===== config.mk =====
export PLATFORM = ihp-sg13g2
export DESIGN_NAME = multi_debouncer
export DESIGN_NICKNAME = d
export VERILOG_FILES = /design/src/rtl/multi_debouncer.sv
export SDC_FILE = /design/constraint.sdc
export NUM_CORES = 1
export LEC_CHECK = 0
export ABC_AREA = 0
export BUFFER_PORTS_ARGS = -buffer_cell sg13g2_buf_2
export CORE_ASPECT_RATIO = 1.75
export CORE_MARGIN = 35
export CORE_UTILIZATION = 55
export DETAILED_ROUTE_END_ITERATION = 10
export PLACE_DENSITY = 0.89
export SKIP_CTS_REPAIR_TIMING = 1
export SLEW_MARGIN = 20
export SYNTH_ARGS = -nofsm -noshare
export SYNTH_HDL_FRONTEND = slang
export SYNTH_SLANG_ARGS = --single-unit
export TNS_END_PERCENT = 100

===== constraint.sdc =====
create_clock -name clock -period 1.1 [get_ports clock]
set_input_delay 0.33 -clock clock [delete_from_list [all_inputs] [get_ports clock]]
set_output_delay 0.33 -clock clock [all_outputs]
set_load 0.02 [all_outputs]

===== src/rtl/multi_debouncer.sv =====
// Multi-channel push-button debouncer: per-channel two-flop synchroniser, stability
// counter and hold counter, producing a debounced level plus press/release/long-press strobes.
module multi_debouncer #(
    parameter int CHANNELS     = 4,
    parameter int CNT_WIDTH    = 17,
    parameter int STABLE_COUNT = 100000,
    parameter int HOLD_WIDTH   = 26,
    parameter int LONG_COUNT   = 50000000,
    parameter int ACTIVE_LOW   = 1
) (
    input  logic                clock,
    input  logic                reset,
    input  logic [CHANNELS-1:0] buttons,
    output logic [CHANNELS-1:0] level,
    output logic [CHANNELS-1:0] press,
    output logic [CHANNELS-1:0] release_pulse,
    output logic [CHANNELS-1:0] long_press
);

    localparam logic [CNT_WIDTH-1:0]  STABLE_LAST = CNT_WIDTH'(STABLE_COUNT - 1);
    localparam logic [HOLD_WIDTH-1:0] LONG_LAST   = HOLD_WIDTH'(LONG_COUNT - 1);
    localparam logic [HOLD_WIDTH-1:0] LONG_FULL   = HOLD_WIDTH'(LONG_COUNT);

    logic [CHANNELS-1:0] pressed_raw;
    assign pressed_raw = (ACTIVE_LOW != 0) ? ~buttons : buttons;

    // 'release' is a reserved word, so that strobe is exposed as release_pulse.
    for (genvar ch = 0; ch < CHANNELS; ch++) begin : g_ch
        logic                  sync_p0;
        logic                  sync_p1;
        logic [CNT_WIDTH-1:0]  cnt;
        logic [HOLD_WIDTH-1:0] hold;
        logic                  level_q;
        logic                  press_q;
        logic                  release_q;
        logic                  long_q;
        logic                  accept;
        logic                  level_next;

        assign accept     = (sync_p1 != level_q) && (cnt == STABLE_LAST);
        assign level_next = accept ? sync_p1 : level_q;

        always_ff @(posedge clock) begin
            if (reset) begin
                sync_p0   <= 1'b0;
                sync_p1   <= 1'b0;
                cnt       <= '0;
                hold      <= '0;
                level_q   <= 1'b0;
                press_q   <= 1'b0;
                release_q <= 1'b0;
                long_q    <= 1'b0;
            end else begin
                // Synchroniser stage boundary: sync_p1 is the metastability-safe sample.
                sync_p0 <= pressed_raw[ch];
                sync_p1 <= sync_p0;

                if ((sync_p1 == level_q) || accept)
                    cnt <= '0;
                else
                    cnt <= cnt + CNT_WIDTH'(1);

                level_q   <= level_next;
                press_q   <= level_next & ~level_q;
                release_q <= ~level_next & level_q;

                // A press being released on this edge never earns a long-press strobe.
                if (!level_q)
                    hold <= '0;
                else if (hold != LONG_FULL)
                    hold <= hold + HOLD_WIDTH'(1);
                long_q <= level_q && level_next && (hold == LONG_LAST);
            end
        end

        assign level[ch]         = level_q;
        assign press[ch]         = press_q;
        assign release_pulse[ch] = release_q;
        assign long_press[ch]    = long_q;
    end

endmodule


* Yosys cells after proc, flatten, opt, wreduce, memory -nomap -nowiden
Index checks and enable logic that the tools add are counted.
** Word-level totals
- Bits of input ports :: 6
- Logic and storage cells :: 105
- Register bits :: 196
- Output and inout bits :: 16
** Cells by class
- Muxes and demuxes :: 4
- Reduce and logical (&&, ||, !) cells :: 24
- Bitwise gates (word level) :: 17
- Eq/ne operators :: 20
- Add/sub/neg operators :: 8
** Operators by type and width (number)
- $add A26 B1 Y26 const B :: 4
- $eq A26 B26 Y1 const B :: 4
- $ne A26 B26 Y1 const B :: 4
- $add A17 B1 Y17 const B :: 4
- $eq A17 B17 Y1 const B :: 4
- $reduce_or A2 Y1 :: 8
- $logic_and A1 B1 Y1 :: 12
- $and A1 B1 Y1 :: 8
- $not A1 Y1 :: 8
- $eq A1 B1 Y1 :: 4
- $logic_or A1 B1 Y1 :: 4
- $mux W1 :: 4
- $ne A1 B1 Y1 :: 4
- $not A4 Y4 :: 1

* Longest topological paths before layout
Gate-level depths: netlist of run 1.
- Word-level depth :: 5
- Depth in mapped cells :: 9
- Gate-level depth less buffers :: 4

* Worst setup path before layout of run 1
Ideal clock, no wire load.
- Kind :: register to register
- From :: register g_ch[1].hold[1]
- To :: register g_ch[1].hold[23]
- Cell stages (with the launch flop) :: 8
- Data required time :: 0.974 ns
- Path buffers :: 3
- Clock period less this slack :: 1.159 ns
- Library setup time :: 0.126 ns
- Arrival :: 1.032 ns
- Path slack :: -0.059 ns
- Path through :: dfrbpq_1 nand4_1 buf_2 or4_1 buf_2 buf_4 or3_1 a21oi_1
** On the way
- Word-level cells in the longest chain between the ends :: 1
- Elaborated cells on any way between the ends :: 2
- Those cells by class :: 1 x add/sub; 1 x eq/ne
** RTL lines
- start: declaration :: RTL line 32 : logic [HOLD_WIDTH-1:0] hold;
- start signal: assignment :: RTL line 71 : hold <= hold + HOLD_WIDTH'(1);
- $add A26 B1 Y26 / $ne A26 B26 Y1 (equally long branches) :: RTL line 71, 70
Several ways; a longest one is shown, not always the timed one.
A chain may end at the register's enable or synchronous reset.

* Worst setup path after layout of run 1
- From :: register g_ch[3].hold[0]
- To :: register g_ch[3].hold[15]
** On the way
- Word-level cells in the longest chain between the ends :: 1
- Elaborated cells on any way between the ends :: 2
- Those cells by class :: 1 x add/sub; 1 x eq/ne
** RTL lines (RTL line)
- start: declaration :: 32
- start signal: assignment :: 71
- $add A26 B1 Y26 / $ne A26 B26 Y1 (equally long branches) :: 71, 70
Several ways; a longest one is shown, not always the timed one.

==> metrics.txt, run 1 <==
vias in the first global route=8138; Crit Path Max Fanout=7; Power Internal=14040 uW; cells on worst reg2reg path=6; post-DP HPWL=22890 um; mapped cell area=0.01873 mm^2; Yosys top cell area share=51.27%; fin util=71.37%; clock group share of total power=40.0%; clock transition at the registers of the reported paths=30 ps; mean post-synth cell area=16.92 um^2; count of final hold-check violations=0; Seq. cell area=0.009680 mm^2; reg2reg end=g_ch[3].hold[15]; clock latency on the worst-skew pair=380 ps; setup-violating endpoint count in the final report=44; hold path start=buttons[2]; leak pwr=0.7630 uW; Min-Delay Path Class=in -> reg; I/O pins=22; period utilization=111.6%; hold slack=68.82 ps; placed cells=1409; Clock Skew=11.76 ps; Seq/Total Area, Yosys=51.27%; failing checks=fanout limit, setup timing; Setup TNS=-1616 ps; worst setup path class=reg -> reg; count of input and output buffers=21; fillers=1294; die area=0.06580 mm^2; Residual DRC=0; most frequent cells in the layout=196 x tiehi, 174 x buf_1, 153 x dfrbpq_1; clk buf depth=3; Switching Share=14.49%; synth warn=1; height of the die=314.1 um; Worst Tran Pin Value=268.5 ps; status=finished with violations; GRT Total Usage=6.191%; Placement Setup Slack=-55.76 ps; fin nets=1511; core area=0.03315 mm^2; die width=209.5 um; max_slew headroom=89.29%; Crit. End Element=register; P&R area growth vs syn=26.33%; DR WL/cell=24.04 um; largest net degree at the start of global routing=17; Max Cap Violations=0; share of cells above drive strength 1=18.38%; initial antenna violation count=0; Pre-antenna DRT Iters=5; # Taps=0; commonest non-fill, non-tap cell in the layout=tiehi; Initial Utilization=56.49%; Tmin final=1228 ps; Hold Path Stages=2; max-fanout violation count=1; fin worst setup slack=-128.1 ps; Hold EP=g_ch[2].sync_p0; Sw Pwr=2378 uW; Startpoint Class=register; Yosys reg bits=196; DR vias/cell=6.172; RD Place Congestion=0.4881; 1st-iter DRT viols=650; # H-tree levels=5; RSZ-0062 raised after global routing=yes; final WL=36220 um; CTS tree=done; DRT antenna net count=0; Final Max Tran Viols=0; top post-synthesis cells by area=dfrbpq_1 51%, xnor2_1 6.1%, nor2_1 4.8%, nand4_1 3.7%, nor4_1 3.1%; most used flip-flop cell after synthesis=dfrbpq_1; Arr. time, crit path=1470 ps; pwr dens=693.8 mW/mm^2; FF-to-FF setup slack=-130 ps; multi-input logic area=0.008446 mm^2; library cells used by synthesis=31; Logic pwr share=1.0%; maximum VDD drop=7.441 mV; CTS sink count=196; FMAX=814.3 MHz; Final Non-Filler Cells=1507; area leader, netlist=dfrbpq_1; root buf cell=buf_8; DR vias=9301; Post-Syn Instances=1107; antenna cells=0; grt ovf=0; sequential fraction of design power=59.0%; cts bufs inserted=49; Site Rows=63; first-pass GRT wire length=50200 um; Reg2Reg Launch Point=g_ch[3].hold[0]; Critical Path RT=1350 ps
## state kept, by name, indices dropped and copies added (netlist names)
register and flops:
g_ch.sync_p1 4, g_ch.level_q 4, g_ch.long_q 4, g_ch.sync_p0 4
g_ch.hold 104, g_ch.release_q 4, g_ch.press_q 4, g_ch.cnt 68
## Yosys cell counts (10+ instances only)
library cell / n
nor2b_1: 10
xnor2_1: 79
nand4_1: 64
nor2_1: 125
nor4_1: 53
or4_1: 15
o21ai_1: 45
xor2_1: 30
nor3_1: 42
and2_1: 28
nand2_1: 46
and4_1: 22
buf_1: 70
nand2b_1: 19
inv_1: 44
nand3_1: 50
dfrbpq_1: 196
a21oi_1: 53
buf_2: 30
or3_1: 29
a21o_1: 10
## per-stage QoR
stage | power, uW | cell area [um^2]
finish | 16410 | 23660
detailed placement | 9890 | 20950
floorplan | 9869 | 20270
global route | 16760 | 23660
global placement | 9887 | 20950
CTS | 16370 | 22470
## area by class of cell
type,count,share of cell area (%)
flip-flops and latches,196,40.92
multi-input cells,751,35.70
repair buffers,267,9.909
clock buffers,49,6.358
tie cells,196,6.013
inverters,44,1.012
clock inverters,4,0.09203
## kinds of logic (layout without fill, tap and decap cells)
group	count (synthesis)	count (layout)	synth area share (%)
DFF	196	196	51.27
AOI/OAI and AO/OA	109	109	5.503
other	1	196	0.03876
and+or+nand+nor	525	525	27.06
muxes	8	8	0.7751
xor gates and xnor gates	109	109	8.449
buffers and inverters	159	364	6.899
## worst max-delay path: stages (launching register included)
cell and delay, ps:
dfrbpq_1 190, nand4_1 210, buf_1 130, or4_1 220
buf_4 110, or3_1 140, a21oi_1 90
## power groups by stage
stage	Clock (uW)	Sequential [uW]	Combinational, uW
5_1_grt	6900	9670	188
4_1_cts	6570	9670	131
3_5_place_dp	0	9760	131
3_3_place_gp	0	9760	129
6_report	6570	9680	165
2_1_floorplan	0	9760	112
## worst max path at each step
stage                          from          endpoint  slack (ps)  cells past startpoint
floorplan            g_ch[3].cnt[0]   g_ch[3].cnt[14]         -30                      8
global placement    g_ch[3].hold[9]    g_ch[3].long_q         -40                      5
detailed placement   g_ch[2].cnt[5]   g_ch[2].level_q         -60                      5
CTS                 g_ch[3].hold[9]    g_ch[3].long_q        -110                      5
global route        g_ch[3].hold[0]  g_ch[3].hold[15]        -180                      6
finish              g_ch[3].hold[0]  g_ch[3].hold[15]        -130                      6
## layer usage
| layer | GRT usage, % | wire length (um) |
|---|---|---|
| Metal5 | 0 | 3 |
| Metal4 | 0.1648 | 3127 |
| Metal2 | 18.80 | 21490 |
| Metal3 | 7.156 | 11600 |
Power figures use the tool's default switching activity.
==> run 2: changes to the inputs <==
--- a/config.mk
+++ b/config.mk
@@ -7,8 +7,8 @@
 export LEC_CHECK = 0
 export ABC_AREA = 0
 export BUFFER_PORTS_ARGS = -buffer_cell sg13g2_buf_2
+export CAP_MARGIN = 10
 export CORE_ASPECT_RATIO = 1.75
-export CORE_MARGIN = 35
 export CORE_UTILIZATION = 55
 export DETAILED_ROUTE_END_ITERATION = 10
 export PLACE_DENSITY = 0.89
==> run 2 against run 1 <==
Against the previous run: the flow still finishes with violations (fanout limit, setup timing); power fell by 0.26%; wire length rose by 5.0%; count of clock-buffer cells in the layout did not move; sequential share of layout area fell by 0.52 points; largest power group unchanged; global-route usage rose by 2.8 points; highest routed layer unchanged; fmax rose by 0.23%; critical endpoint is now g_ch[2].hold[14].
==> metrics.txt, run 2 (synthesis gave the netlist of run 1 again) <==
pwr dens=682.9 mW/mm^2; die width=174.5 um; reg2reg end=g_ch[2].hold[14]; Arr. time, crit path=1470 ps; Post-DP Area=0.02089 mm^2; count of final hold-check violations=0; failing checks=fanout limit, setup timing; FMAX=816.1 MHz; CTS tree=done; grt ovf=0; I/O pins=22; max_slew headroom=89.31%; final WL=38040 um; cts bufs inserted=49; commonest non-fill, non-tap cell in the layout=tiehi; leak pwr=0.7896 uW; period utilization=111.4%; Crit Path Max Fanout=5; # H-tree levels=5; status=finished with violations; RD Place Congestion=0.4695; vias in the first global route=8224; 1st-iter DRT viols=845; worst setup path class=reg -> reg; FF-to-FF setup slack=-130 ps; root buf cell=buf_8; antenna cells=0; Final Max Tran Viols=0; most frequent cells in the layout=196 x tiehi, 161 x buf_1, 150 x dfrbpq_1; share of cells above drive strength 1=20.48%; DR vias/cell=6.311; height of the die=279.1 um; GRT Total Usage=8.975%; setup-violating endpoint count in the final report=76; Crit. End Element=register; Tmin final=1225 ps; max-fanout violation count=1; crit path launch=g_ch[2].hold[7]; Hold EP=g_ch[1].sync_p0; CTS sink count=196; DR WL/cell=25.37 um; clock latency on the worst-skew pair=380 ps; Most flops, register=g_ch.hold; RSZ-0062 raised after global routing=yes; first-pass GRT wire length=52060 um; fillers=1294; Residual DRC=0; initial antenna violation count=0; count of input and output buffers=21; P&R area growth vs syn=28.02%; Max Cap Violations=0; Startpoint Class=register; Pre-antenna DRT Iters=5; post-DP HPWL=22550 um; Initial Utilization=55.61%; fin util=71.19%; DRT antenna net count=0; Site Rows=64; Reg2Reg Launch Point=g_ch[2].hold[7]; Min-Delay Path Class=in -> reg; fin worst setup slack=-125.3 ps; Worst Tran Pin Value=268.1 ps; die area=0.04870 mm^2; DR vias=9460; core area=0.03368 mm^2; max FFs per register=104; clk buf depth=3; clock transition at the registers of the reported paths=30 ps; maximum VDD drop=16.29 mV; Critical Path RT=1340 ps; Regs by FF count=g_ch.hold: 104 flops, g_ch.cnt: 68 flops; # Taps=0; Clock Skew=13.77 ps; hold path start=buttons[1]; largest net degree at the start of global routing=17; post-route cell area=0.02397 mm^2; cells on worst reg2reg path=6; Hold Path Stages=2; fin nets=1503
==> run 2: routing by layer <==
metal	global-route usage, %	routed length, um
Metal5	0	19
Metal4	0.2339	3615
Metal3	9.693	11880
Metal2	28.39	22520
==> run 2: worst max-delay path, cell delays in order, from the launching register on <==
cell      delay (ps)
dfrbpq_1         200
nand4_1          210
buf_1            140
or2_2            190
buf_1            110
or3_1            140
a21oi_1          100
==> run 2: power breakdown <==
part | internal [uW] | switching (uW) | total [uW]
clock | 4330 | 2190 | 6520
combinational | 35.9 | 136 | 172
sequential | 9670 | 5.93 | 9680
total | 14000 | 2330 | 16400
==> run 2: metrics by stage <==
| stage | hold WS (ps) | setup WS, ps | power, uW | TNS (ps) | instances |
|---|---|---|---|---|---|
| 3_3_place_gp | 246.9 | -28.24 | 9887 | -44.39 | 1403 |
| 4_1_cts | 47.50 | -138.1 | 16330 | -2292 | 1456 |
| 6_report | 73.15 | -125.3 | 16370 | -2436 | 1499 |
| 3_5_place_dp | 251.8 | -59.34 | 9888 | -403.8 | 1403 |
| 2_1_floorplan | 246.4 | -25.95 | 9869 | -257.9 | 1302 |
| 5_1_grt | 46.48 | -164.0 | 16730 | -9187 | 1499 |
==> run 2: cell type report <==
| class | instances | area (um^2) | share of cell area (%) |
|---|---|---|---|
| flip-flops and latches | 196 | 9685 | 40.40 |
| multi-input cells | 751 | 8566 | 35.73 |
| repair buffers | 259 | 2535 | 10.57 |
| clock buffers | 49 | 1504 | 6.274 |
| tie cells | 196 | 1422 | 5.934 |
| inverters | 44 | 239.5 | 0.9990 |
| clock inverters | 4 | 21.77 | 0.09082 |
==> run 2: how the worst max path moves through the flow <==
| stage | slack (ps) | endpoint |
|---|---|---|
| after floorplan | -30 | g_ch[3].cnt[14] |
| after global placement | -30 | g_ch[3].long_q |
| after detailed placement | -60 | g_ch[2].long_q |
| after CTS | -140 | g_ch[3].cnt[16] |
| after global routing | -160 | g_ch[2].hold[14] |
| final | -130 | g_ch[2].hold[14] |
